## src/rtl/md_cart_if.sv

```systemverilog
// Cartridge bus and memory port bundle for md_cart.
// slave = the cart bridge view, master = the 68k bus / memory controller view.
interface md_cart_if;
   logic [22:0] cart_address;
   logic        cart_cs;
   logic        cart_oe;
   logic        cart_lwr;
   logic        cart_uwr;
   logic        cart_time;
   logic [15:0] cart_data_wr;
   logic [15:0] cart_data;
   logic        cart_data_en;
   logic        ext_dtack;
   logic        mem_req;
   logic        mem_we;
   logic        mem_sram;
   logic [1:0]  mem_be;
   logic [23:0] mem_addr;
   logic [15:0] mem_wdata;
   logic [15:0] mem_rdata;
   logic        mem_ack;

   modport slave (
      input  cart_address, cart_cs, cart_oe, cart_lwr, cart_uwr, cart_time, cart_data_wr,
      input  mem_rdata, mem_ack,
      output cart_data, cart_data_en, ext_dtack,
      output mem_req, mem_we, mem_sram, mem_be, mem_addr, mem_wdata
   );

   modport master (
      output cart_address, cart_cs, cart_oe, cart_lwr, cart_uwr, cart_time, cart_data_wr,
      output mem_rdata, mem_ack,
      input  cart_data, cart_data_en, ext_dtack,
      input  mem_req, mem_we, mem_sram, mem_be, mem_addr, mem_wdata
   );
endinterface

```

## src/rtl/md_cart.sv

```systemverilog
// Mega Drive cartridge bus bridge onto a single ROM/save-RAM memory port.
// Define MD_CART_SSF2_EN to enable the SSF2 bank mapper at $A130F3-$A130FF.
module md_cart #(
   parameter int ROM_WORDS_LOG2 = 21
) (
   input  logic     MCLK2,
   input  logic     ext_reset,
   md_cart_if.slave bus
);
   typedef enum logic [1:0] {IDLE, REQ, HOLD} state_t;

   state_t      state_reg;
   logic        strobe;
   logic        strobe_reg;
   logic        start;
   logic        is_write;
   logic        sram_sel;
   logic        ignore_wr;
   logic        regs_wr;
   logic [23:0] rom_addr;
   logic [23:0] sel_addr;
   logic        sram_en_reg;
   logic        wp_reg;
   logic        dtack_reg;
   logic        rd_reg;
   logic        mem_req_reg;
   logic        mem_we_reg;
   logic        mem_sram_reg;
   logic [1:0]  mem_be_reg;
   logic [23:0] mem_addr_reg;
   logic [15:0] mem_wdata_reg;
   logic [15:0] data_reg;

   assign strobe    = bus.cart_cs & (bus.cart_oe | bus.cart_lwr | bus.cart_uwr);
   assign start     = strobe & ~strobe_reg & ~bus.cart_time;
   assign is_write  = bus.cart_lwr | bus.cart_uwr;
   assign sram_sel  = sram_en_reg & bus.cart_address[20];
   assign ignore_wr = is_write & (~sram_sel | wp_reg);
   assign regs_wr   = bus.cart_time & bus.cart_lwr;

`ifdef MD_CART_SSF2_EN
   logic [5:0] bank_w [8];
   genvar gi;

   assign bank_w[0] = 6'd0;
   generate
      for (gi = 1; gi < 8; gi++) begin : g_bank
         logic [5:0] bank_reg;
         always_ff @(posedge MCLK2 or posedge ext_reset) begin
            if (ext_reset) begin
               bank_reg <= 6'(gi);
            end else if (regs_wr && bus.cart_address[6:3] == 4'hF
                         && bus.cart_address[2:0] == 3'(gi)) begin
               bank_reg <= bus.cart_data_wr[5:0];
            end
         end
         assign bank_w[gi] = bank_reg;
      end
   endgenerate

   assign rom_addr = {bank_w[bus.cart_address[20:18]], bus.cart_address[17:0]};
`else
   localparam logic [23:0] ROM_MASK = 24'((25'd1 << ROM_WORDS_LOG2) - 25'd1);

   assign rom_addr = {1'b0, bus.cart_address} & ROM_MASK;
`endif

   // Save RAM is a 32K-word window mirrored across $200000-$3FFFFF.
   assign sel_addr = sram_sel ? {9'h0, bus.cart_address[14:0]} : rom_addr;

   always_ff @(posedge MCLK2 or posedge ext_reset) begin
      if (ext_reset) begin
         state_reg     <= IDLE;
         strobe_reg    <= 1'b0;
         sram_en_reg   <= 1'b0;
         wp_reg        <= 1'b0;
         dtack_reg     <= 1'b0;
         rd_reg        <= 1'b0;
         mem_req_reg   <= 1'b0;
         mem_we_reg    <= 1'b0;
         mem_sram_reg  <= 1'b0;
         mem_be_reg    <= 2'b00;
         mem_addr_reg  <= 24'h0;
         mem_wdata_reg <= 16'h0;
         data_reg      <= 16'h0;
      end else begin
         strobe_reg <= strobe;
         if (regs_wr && bus.cart_address[6:0] == 7'h78) begin
            sram_en_reg <= bus.cart_data_wr[0];
            wp_reg      <= bus.cart_data_wr[1];
         end
         case (state_reg)
            IDLE: begin
               if (start) begin
                  mem_we_reg    <= is_write;
                  mem_sram_reg  <= sram_sel;
                  mem_be_reg    <= is_write ? {bus.cart_uwr, bus.cart_lwr} : 2'b11;
                  mem_addr_reg  <= sel_addr;
                  mem_wdata_reg <= bus.cart_data_wr;
                  rd_reg        <= ~is_write;
                  if (ignore_wr) begin
                     state_reg <= HOLD;
                     dtack_reg <= 1'b1;
                  end else begin
                     state_reg   <= REQ;
                     mem_req_reg <= 1'b1;
                  end
               end
            end
            REQ: begin
               if (bus.mem_ack) begin
                  mem_req_reg <= 1'b0;
                  if (!mem_we_reg) begin
                     data_reg <= bus.mem_rdata;
                  end
                  dtack_reg <= 1'b1;
                  state_reg <= HOLD;
               end
            end
            HOLD: begin
               if (!strobe) begin
                  dtack_reg <= 1'b0;
                  state_reg <= IDLE;
               end
            end
            default: begin
               state_reg   <= IDLE;
               dtack_reg   <= 1'b0;
               mem_req_reg <= 1'b0;
            end
         endcase
      end
   end

   // Gating with the live strobe lets DTACK release in the cycle the 68k ends the access.
   assign bus.ext_dtack    = dtack_reg & strobe;
   assign bus.cart_data_en = dtack_reg & rd_reg & strobe;
   assign bus.cart_data    = data_reg;
   assign bus.mem_req      = mem_req_reg;
   assign bus.mem_we       = mem_we_reg;
   assign bus.mem_sram     = mem_sram_reg;
   assign bus.mem_be       = mem_be_reg;
   assign bus.mem_addr     = mem_addr_reg;
   assign bus.mem_wdata    = mem_wdata_reg;
endmodule

```

## src/flat_wrapper.sv

```systemverilog
// flat-port wrapper written by rule: the top's interface ports become plain ports
module md_cart_flat 
#(
   parameter int ROM_WORDS_LOG2 = 21
)
  (MCLK2, ext_reset, bus_cart_address, bus_cart_cs, bus_cart_oe, bus_cart_lwr, bus_cart_uwr, bus_cart_time, bus_cart_data_wr, bus_mem_rdata, bus_mem_ack, bus_cart_data, bus_cart_data_en, bus_ext_dtack, bus_mem_req, bus_mem_we, bus_mem_sram, bus_mem_be, bus_mem_addr, bus_mem_wdata);
  md_cart_if bus_i ();
  input  logic MCLK2;
  input  logic ext_reset;
  input wire logic [$bits(bus_i.cart_address)-1:0] bus_cart_address;
  input wire logic [$bits(bus_i.cart_cs)-1:0] bus_cart_cs;
  input wire logic [$bits(bus_i.cart_oe)-1:0] bus_cart_oe;
  input wire logic [$bits(bus_i.cart_lwr)-1:0] bus_cart_lwr;
  input wire logic [$bits(bus_i.cart_uwr)-1:0] bus_cart_uwr;
  input wire logic [$bits(bus_i.cart_time)-1:0] bus_cart_time;
  input wire logic [$bits(bus_i.cart_data_wr)-1:0] bus_cart_data_wr;
  input wire logic [$bits(bus_i.mem_rdata)-1:0] bus_mem_rdata;
  input wire logic [$bits(bus_i.mem_ack)-1:0] bus_mem_ack;
  output wire logic [$bits(bus_i.cart_data)-1:0] bus_cart_data;
  output wire logic [$bits(bus_i.cart_data_en)-1:0] bus_cart_data_en;
  output wire logic [$bits(bus_i.ext_dtack)-1:0] bus_ext_dtack;
  output wire logic [$bits(bus_i.mem_req)-1:0] bus_mem_req;
  output wire logic [$bits(bus_i.mem_we)-1:0] bus_mem_we;
  output wire logic [$bits(bus_i.mem_sram)-1:0] bus_mem_sram;
  output wire logic [$bits(bus_i.mem_be)-1:0] bus_mem_be;
  output wire logic [$bits(bus_i.mem_addr)-1:0] bus_mem_addr;
  output wire logic [$bits(bus_i.mem_wdata)-1:0] bus_mem_wdata;
  assign bus_i.cart_address = bus_cart_address;
  assign bus_i.cart_cs = bus_cart_cs;
  assign bus_i.cart_oe = bus_cart_oe;
  assign bus_i.cart_lwr = bus_cart_lwr;
  assign bus_i.cart_uwr = bus_cart_uwr;
  assign bus_i.cart_time = bus_cart_time;
  assign bus_i.cart_data_wr = bus_cart_data_wr;
  assign bus_i.mem_rdata = bus_mem_rdata;
  assign bus_i.mem_ack = bus_mem_ack;
  assign bus_cart_data = bus_i.cart_data;
  assign bus_cart_data_en = bus_i.cart_data_en;
  assign bus_ext_dtack = bus_i.ext_dtack;
  assign bus_mem_req = bus_i.mem_req;
  assign bus_mem_we = bus_i.mem_we;
  assign bus_mem_sram = bus_i.mem_sram;
  assign bus_mem_be = bus_i.mem_be;
  assign bus_mem_addr = bus_i.mem_addr;
  assign bus_mem_wdata = bus_i.mem_wdata;
  md_cart #(.ROM_WORDS_LOG2(ROM_WORDS_LOG2)) u_core (.MCLK2(MCLK2), .ext_reset(ext_reset), .bus(bus_i));
endmodule
```

## config.mk

```make
export PLATFORM = ihp-sg13g2
export DESIGN_NAME = md_cart_flat
export DESIGN_NICKNAME = d
export VERILOG_FILES = /design/src/rtl/md_cart_if.sv /design/src/rtl/md_cart.sv /design/src/flat_wrapper.sv
export SDC_FILE = /design/constraint.sdc
export NUM_CORES = 1
export LEC_CHECK = 0
export BUFFER_PORTS_ARGS = -buffer_cell sg13g2_buf_4
export CAP_MARGIN = 5
export CELL_PAD_IN_SITES_DETAIL_PLACEMENT = 1
export CELL_PAD_IN_SITES_GLOBAL_PLACEMENT = 1
export CORE_ASPECT_RATIO = 0.6
export CORE_MARGIN = 20
export CORE_UTILIZATION = 42
export CTS_CLUSTER_SIZE = 4
export DETAILED_ROUTE_END_ITERATION = 8
export GPL_ROUTABILITY_DRIVEN = 0
export MAX_ROUTING_LAYER = Metal4
export PLACE_DENSITY = 0.9
export SKIP_CTS_REPAIR_TIMING = 1
export SKIP_LAST_GASP = 1
export SLEW_MARGIN = 20
export SYNTH_ARGS = -nofsm -noshare
export SYNTH_HDL_FRONTEND = slang
export SYNTH_SLANG_ARGS = --single-unit
```

## constraint.sdc

```tcl
create_clock -name MCLK2 -period 4 [get_ports MCLK2]
set_input_delay 0.2 -clock MCLK2 [delete_from_list [all_inputs] [get_ports MCLK2]]
set_output_delay 0.2 -clock MCLK2 [all_outputs]
set_load 0.005 [all_outputs]
```

==> results of run 1 <==
-- critical path, cell delays in order (launching register included) --
cell             delay, ns
sg13g2_dfrbpq_1       0.25
sg13g2_nor4_2         0.16
sg13g2_nand3b_1       0.22
sg13g2_buf_1          0.21
sg13g2_buf_1          0.22
sg13g2_mux2_1         0.18
-- how the worst max path moves through the flow --
stage | start | slack [ns] | endpoint
2_1_floorplan | ext_reset | 2.45 | u_core.bus.cart_data[0]
3_3_place_gp | bus_cart_lwr | 2.61 | u_core.bus.mem_wdata[11]
3_5_place_dp | bus_cart_lwr | 2.59 | u_core.bus.mem_wdata[15]
4_1_cts | u_core.state_reg[1] | 2.61 | u_core.bus.mem_addr[10]
5_1_grt | u_core.state_reg[1] | 2.51 | u_core.bus.mem_addr[10]
6_report | u_core.state_reg[1] | 2.65 | u_core.bus.mem_wdata[5]
-- per-stage QoR --
step	cells	utilization, %	hold WS (ns)
final	355	67.2	0.0890
after global routing	355	67.2	0.0717
after CTS	355	67.2	0.0781
after detailed placement	323	59.7	0.279
after global placement	323	59.7	0.274
after floorplan	192	-	0.262
-- layout by cell type (no fill, tap or decap), types with 2 or more instances in the layout --
master / instances
sg13g2_buf_1: 21
sg13g2_dfrbpq_1: 65
sg13g2_tielo: 3
sg13g2_and2_1: 2
sg13g2_nor4_2: 2
sg13g2_nand2_1: 21
sg13g2_buf_4: 120
sg13g2_and4_1: 2
sg13g2_o21ai_1: 14
sg13g2_nand3_1: 3
sg13g2_nor2_1: 4
sg13g2_nor2b_1: 2
sg13g2_nand3b_1: 3
sg13g2_mux2_1: 50
sg13g2_inv_1: 19
sg13g2_buf_16: 16
-- report_power, final --
| part | internal [uW] | switching [uW] | total (uW) |
|---|---|---|---|
| Clock | 608 | 247 | 856 |
| Sequential | 1280 | 124 | 1400 |
| Combinational | 419 | 197 | 616 |
-- Yosys cell counts, types with 2 or more instances --
library cell     number
sg13g2_and2_1         2
sg13g2_o21ai_1       14
sg13g2_dfrbpq_1      65
sg13g2_nand3b_1       3
sg13g2_nor2_1         4
sg13g2_nand3_1        3
sg13g2_buf_16         3
sg13g2_nor2b_1        2
sg13g2_nand2_1       21
sg13g2_mux2_1        50
sg13g2_and4_1         2
sg13g2_inv_1          4
sg13g2_buf_4          2
sg13g2_buf_8          2
sg13g2_nor4_2         2
sg13g2_buf_1          3
-- logic make-up after synthesis --
family	Yosys count	synth area share (%)
multiplexers	50	18.5
AO/OA/AOI/OAI	15	2.88
other	1	0.148
AND/OR/NAND/NOR	44	8.34
buffers and inverters	15	5.42
flip-flops	65	64.8
-- area by class of cell --
| class | count | area [um^2] | share of cell area, % |
|---|---|---|---|
| flip-flops and latches | 65 | 3180 | 42.9 |
| repair buffers | 141 | 1890 | 25.5 |
| multi-input cells | 109 | 1460 | 19.7 |
| clock buffers | 17 | 749 | 10.1 |
| clock inverters | 15 | 81.6 | 1.10 |
| inverters | 5 | 32.7 | 0.440 |
| tie cells | 3 | 21.8 | 0.293 |
-- layer usage --
metal	share of wire (%)	GRT usage [%]	vias up	wire length (um)
Metal5	0	-	-	0
Metal4	0.13	0	0	16
Metal3	45	12.6	2	5690
Metal2	55	19.9	908	7070
Metal1	-	-	1024	-
==> flow_metrics.py, run 1 <==
metrics = {
    "status": {
        "outcome": "finished, violations left",
        "failed_checks": "max-fanout violations",
    },
    "sta": {
        "skew_ns": 0.00588,
        "layout_min_cycle_time_ns": 1.35,
        "layout_worst_path_cycle_share_pct": 33.8,
        "grt_setup_unrepaired": "no",
        "timing.final.ws_setup_ns": 2.65,
        "timing.fmax_mhz": 739,
        "fanout_violations": 1,
        "finalSetupViolations": 0,
        "timing.slew.headroom_pct": 90.3,
        "slew_viol_final": 0,
        "final-hold-violation-count": 0,
        "tightest_slew_ns": 0.243,
        "fin_setup_tns_ns": 0,
    },
    "floorplanning": {
        "floorplan.die.height_um": 124,
        "std_cell_rows": 21,
        "core_region_area_um2": 11000,
        "design.portCount": 126,
        "design.die.area_um2": 22200,
        "start_util_pct": 44.5,
        "chipWidth_um": 180,
        "well_tap_count": 0,
    },
    "setup_path": {
        "criticalPathCategory": "reg2reg",
        "worstSetupStartpointType": "register",
        "ff2ff_setup_slack_ns": 2.65,
        "critPathArrivalTime_ns": 1.52,
        "critical_path_peak_fanout": 8,
        "critPathRequiredTime_ns": 4.17,
        "kind_of_capture_point_of_the_worst_setup_path": "register",
        "timing.rr.start": "u_core.state_reg[1]",
        "rr_worst_depth": 5,
        "worstReg2RegEnd": "u_core.bus.mem_wdata[5]",
    },
    "route": {
        "postRouteWirelength_mm": 12.8,
        "firstDrtPassIters": 3,
        "avgViaCountPerCell": 5.45,
        "ant_nets": 0,
        "routed-via-count": 1934,
        "drt_iter0_drc": 45,
        "route.detailed.drc": 0,
        "routed_len_inst_um": 36.0,
    },
    "clocking": {
        "cts_buffers": 17,
        "clkLatencyLatePin_ns": 0.29,
        "cts.clk_slew.worst_paths_ns": 0.03,
        "tritoncts": "done",
        "root_buffer": "sg13g2_buf_8",
        "numClockSinks": 65,
        "cts_max_path_buffers": 2,
        "htree_levels": 4,
    },
    "logic_synthesis": {
        "synth_largest_area_cell": "sg13g2_dfrbpq_1",
        "synth_sequential_area_ratio_pct": 64.8,
        "ys_warn_count": 1,
        "top_cell_type_s_share_of_synthesized_area_pct": 64.8,
        "yosysUniqueCellTypes": 24,
        "synth_top_cells_by_area": "sg13g2_dfrbpq_1 (65%), sg13g2_mux2_1 (18%), sg13g2_nand2_1 (3.1%)",
        "register_bit_count_reported_by_yosys": 65,
        "syn_inst": 190,
        "synthesis.area_um2": 4920,
        "main_flop_type_after_synthesis": "sg13g2_dfrbpq_1",
        "synth_area_per_cell_um2": 25.9,
    },
    "grt": {
        "maximum_number_of_pins_on_one_net_before_global_route_repair": 17,
        "antenna_violations_before_repair": 0,
        "globalRouteTotalUtil_pct": 11.0,
        "overflow": 0,
        "global_route_wire_length_before_repair_mm": 18.9,
        "via_count_of_the_first_global_routing_pass": 2302,
    },
    "worst_hold_path": {
        "timing.hold.worst.start": "bus_cart_address[16]",
        "hold_path_depth": 3,
        "worst_hold_path_type": "in2reg",
        "timing.hold.worst_endpoint": "u_core.bus.mem_addr[16]",
    },
    "placed_design": {
        "post_dp_cell_area_um2": 6590,
        "placement.io_buffers": 120,
        "dpl_wire_length_mm": 9.76,
        "place_worst_setup_slack_ns": 2.59,
    },
    "cells_and_area": {
        "postLayoutCellArea_um2": 7420,
        "number_of_nets_at_the_end_of_the_flow": 405,
        "drive_gt1_share_pct": 40.0,
        "antenna_cells_inserted": 0,
        "area_growth_syn_to_layout_pct": 51.0,
        "largest_register_ffs": 21,
        "fill_cells": 608,
    },
    "run": {
        "maxCapViolations": 0,
    },
    "power_and_ir_drop": {
        "cellLeakagePower_uw": 0.273,
        "total_power_uw": 2870,
        "vdd_ir_drop_max_v": 0.00506,
        "power-per-cell-area_nw_per_um2": 387,
    },
}
No activity file was read; power rests on OpenSTA's default activity.
==> inputs of run 2 (changes only) <==
- ABC_AREA: default -> 1
- CORE_UTILIZATION: 42 -> 35
- PLACE_DENSITY: 0.9 -> 0.82
- clock period: 4 -> 1.1 ns (I/O delays scaled with it)
==> flow_metrics.py, run 2 <==
metrics = {
    "sta": {
        "slew_viol_final": 0,
        "fanout_violations": 1,
        "timing.fmax_mhz": 962,
        "final-hold-violation-count": 0,
        "timing.slew.headroom_pct": 89.8,
        "layout_worst_path_cycle_share_pct": 94.5,
        "skew_ns": 0.00863,
        "tightest_slew_ns": 0.256,
        "finalSetupViolations": 0,
        "holdWs_ns": 0.00436,
        "layout_min_cycle_time_ns": 1.04,
    },
    "power_and_ir_drop": {
        "power_frac_clock_pct": 30.3,
        "cellLeakagePower_uw": 0.353,
        "power.share.switching_pct": 20.1,
        "power.share.combinational_pct": 22.0,
        "total_power_uw": 10300,
        "p_int_uw": 8240,
        "power-per-cell-area_nw_per_um2": 1220,
        "switchingPower_uw": 2080,
        "power.share.sequential_pct": 47.6,
        "vdd_ir_drop_max_v": 0.0134,
    },
    "grt": {
        "via_count_of_the_first_global_routing_pass": 2383,
        "antenna_violations_before_repair": 0,
        "globalRouteTotalUtil_pct": 8.86,
        "overflow": 0,
        "maximum_number_of_pins_on_one_net_before_global_route_repair": 17,
        "global_route_wire_length_before_repair_mm": 17.8,
    },
    "logic_synthesis": {
        "synth_area_per_cell_um2": 22.4,
        "register_bit_count_reported_by_yosys": 65,
        "synth_sequential_area_ratio_pct": 64.5,
        "synth_top_cells_by_area": "sg13g2_dfrbpq_1 (65%), sg13g2_mux2_1 (15%), sg13g2_nand2_1 (4.3%)",
        "synthesis.area_um2": 4930,
        "syn_inst": 220,
        "yosysMostFrequentCell": "sg13g2_dfrbpq_1",
        "ys_warn_count": 1,
        "top_cell_type_s_share_of_synthesized_area_pct": 64.5,
        "yosysUniqueCellTypes": 23,
        "synth_commonest_cells": "sg13g2_dfrbpq_1 (65), sg13g2_mux2_1 (40), sg13g2_nand2_1 (29), sg13g2_inv_1 (28), sg13g2_o21ai_1 (20)",
        "main_flop_type_after_synthesis": "sg13g2_dfrbpq_1",
        "synth_largest_area_cell": "sg13g2_dfrbpq_1",
    },
    "run": {
        "maxCapViolations": 0,
    },
    "route": {
        "metal3_length_mm": 6.35,
        "wl_metal4_um": 63,
        "route.detailed.drc": 0,
        "routed-via-count": 2288,
        "postRouteWirelength_mm": 14.2,
        "avgViaCountPerCell": 5.16,
        "ant_nets": 0,
        "drt_iter0_drc": 63,
        "routed_len_inst_um": 32.1,
        "metal2Wirelength_mm": 7.80,
        "firstDrtPassIters": 4,
    },
    "floorplanning": {
        "std_cell_rows": 23,
        "chipWidth_um": 193,
        "well_tap_count": 0,
        "design.portCount": 126,
        "start_util_pct": 37.2,
        "design.die.area_um2": 25500,
        "core_region_area_um2": 13300,
        "floorplan.die.height_um": 132,
    },
    "clocking": {
        "htree_levels": 4,
        "numClockSinks": 65,
        "cts_buffers": 17,
        "cts.clk_slew.worst_paths_ns": 0.03,
        "cts_max_path_buffers": 2,
        "clkLatencyLatePin_ns": 0.29,
        "root_buffer": "sg13g2_buf_8",
        "tritoncts": "done",
    },
    "cells_and_area": {
        "seqCellArea_um2": 3180,
        "drive_gt1_share_pct": 34.5,
        "most_frequent_cells_in_the_layout": "sg13g2_buf_4 (122), sg13g2_dfrbpq_1 (65), sg13g2_dlygate4sd3_1 (56)",
        "largest_register_ffs": 21,
        "multiInputGateArea_um2": 1360,
        "layout_commonest_cell": "sg13g2_buf_4",
        "area_growth_syn_to_layout_pct": 71.1,
        "fill_cells": 765,
        "antenna_cells_inserted": 0,
        "number_of_nets_at_the_end_of_the_flow": 493,
    },
    "setup_path": {
        "criticalPathCategory": "reg2reg",
        "crit_chain": "nand2_1 -> o21ai_1 -> nand2_1 -> inv_1 -> nand2_1 -> and2_1 -> inv_1",
        "critPathArrivalTime_ns": 1.21,
        "critical-path-max-stage-delay_ns": 0.21,
        "critPathRequiredTime_ns": 1.27,
        "kind_of_capture_point_of_the_worst_setup_path": "register",
        "cp_num_buf_inv": 2,
        "path_delay_family": "simple AND/OR/NAND/NOR gates",
        "worstSetupStartpointType": "register",
        "worst_path_most_repeated_cell": "sg13g2_nand2_1",
        "critical_path_peak_fanout": 3,
        "crit_slowest_cell": "sg13g2_o21ai_1",
    },
    "status": {
        "failed_checks": "max-fanout violations",
        "outcome": "finished, violations left",
    },
    "worst_hold_path": {
        "worst_hold_path_type": "in2reg",
    },
    "placed_design": {
        "placement.io_buffers": 120,
        "dpl_wire_length_mm": 9.69,
    },
}
## run 2: changes by cell type in the layout (fill, tap and decap cells not counted), moves of 3 or more
cell | previous run | this run
sg13g2_a21oi_1 | 0 | 4
sg13g2_buf_1 | 21 | 14
sg13g2_buf_2 | 0 | 7
sg13g2_dlygate4sd3_1 | 0 | 56
sg13g2_inv_1 | 19 | 42
sg13g2_mux2_1 | 50 | 40
sg13g2_nand2_1 | 21 | 29
sg13g2_nand3b_1 | 3 | 0
sg13g2_o21ai_1 | 14 | 20
## run 2: final timing paths
kind,to,startpoint,depth (start not counted),slack [ns]
setup / recovery,u_core.state_reg[0],u_core.sram_en_reg,7,0.06
hold / removal,u_core.bus.mem_sram,bus_cart_address[20],3,0.004
setup reg to reg,u_core.state_reg[0],u_core.sram_en_reg,7,0.06
hold reg to reg,u_core.bus.mem_addr[4],u_core.bus.mem_addr[4],2,0.29
max in group asynchronous,u_core.bus.mem_wdata[7],ext_reset,5,0.31
min in group asynchronous,u_core.bus.cart_data[12],ext_reset,3,0.42
## run 2: through the flow
stage | cell area (um^2) | setup WS, ns | TNS (ns) | utilization, % | std cells
2_1_floorplan | 4950 | 0.243 | 0 | - | 222
3_3_place_gp | 6680 | 0.0272 | 0 | 50.3 | 354
3_5_place_dp | 6680 | -0.0558 | -0.113 | 50.3 | 354
4_1_cts | 7510 | -0.0406 | -0.137 | 56.6 | 386
5_1_grt | 8440 | -0.0407 | -0.0596 | 63.6 | 443
6_report | 8440 | 0.0605 | 0 | 63.6 | 443
## run 2: logic make-up (layout without fill, tap and decap cells)
kind of cell / Yosys count / count (layout) / synth area share (%)
buffers and inverters: 40 / 261 / 7.72
DFF: 65 / 65 / 64.5
muxes: 40 / 40 / 14.7
AOI/OAI and AO/OA: 27 / 27 / 5.22
other: 1 / 3 / 0.147
and+or+nand+nor: 47 / 47 / 7.65
## run 2: worst reg2reg max path, stage by stage (launching register included)
cell             delay [ns]
sg13g2_dfrbpq_1        0.19
sg13g2_nand2_1         0.12
sg13g2_o21ai_1         0.21
sg13g2_nand2_1         0.17
sg13g2_inv_1           0.07
sg13g2_nand2_1         0.07
sg13g2_and2_1          0.08
sg13g2_inv_1           0.03
## run 2: power by group through the flow
stage | combinational, uW | sequential [uW] | clock, uW
after global routing | 2480 | 5000 | 3260
after detailed placement | 2130 | 4910 | 0
after CTS | 2150 | 4900 | 3150
after floorplan | 708 | 4830 | 0
after global placement | 2070 | 4890 | 0
final | 2270 | 4910 | 3130
## run 2: metal layers
layer	track usage [%]	part of all wire, %
Metal2	14.3	55
Metal3	11.5	45
Metal4	0	0.44
Metal5	-	0
## run 2: layout make-up
type / instances / area share (%)
Clock inverter: 15 / 0.967
Multi-Input combinational cell: 114 / 16.2
Sequential cell: 65 / 37.7
Timing Repair Buffer: 200 / 34.0
Clock buffer: 17 / 8.88
Tie cell: 3 / 0.258
Inverter: 29 / 1.96
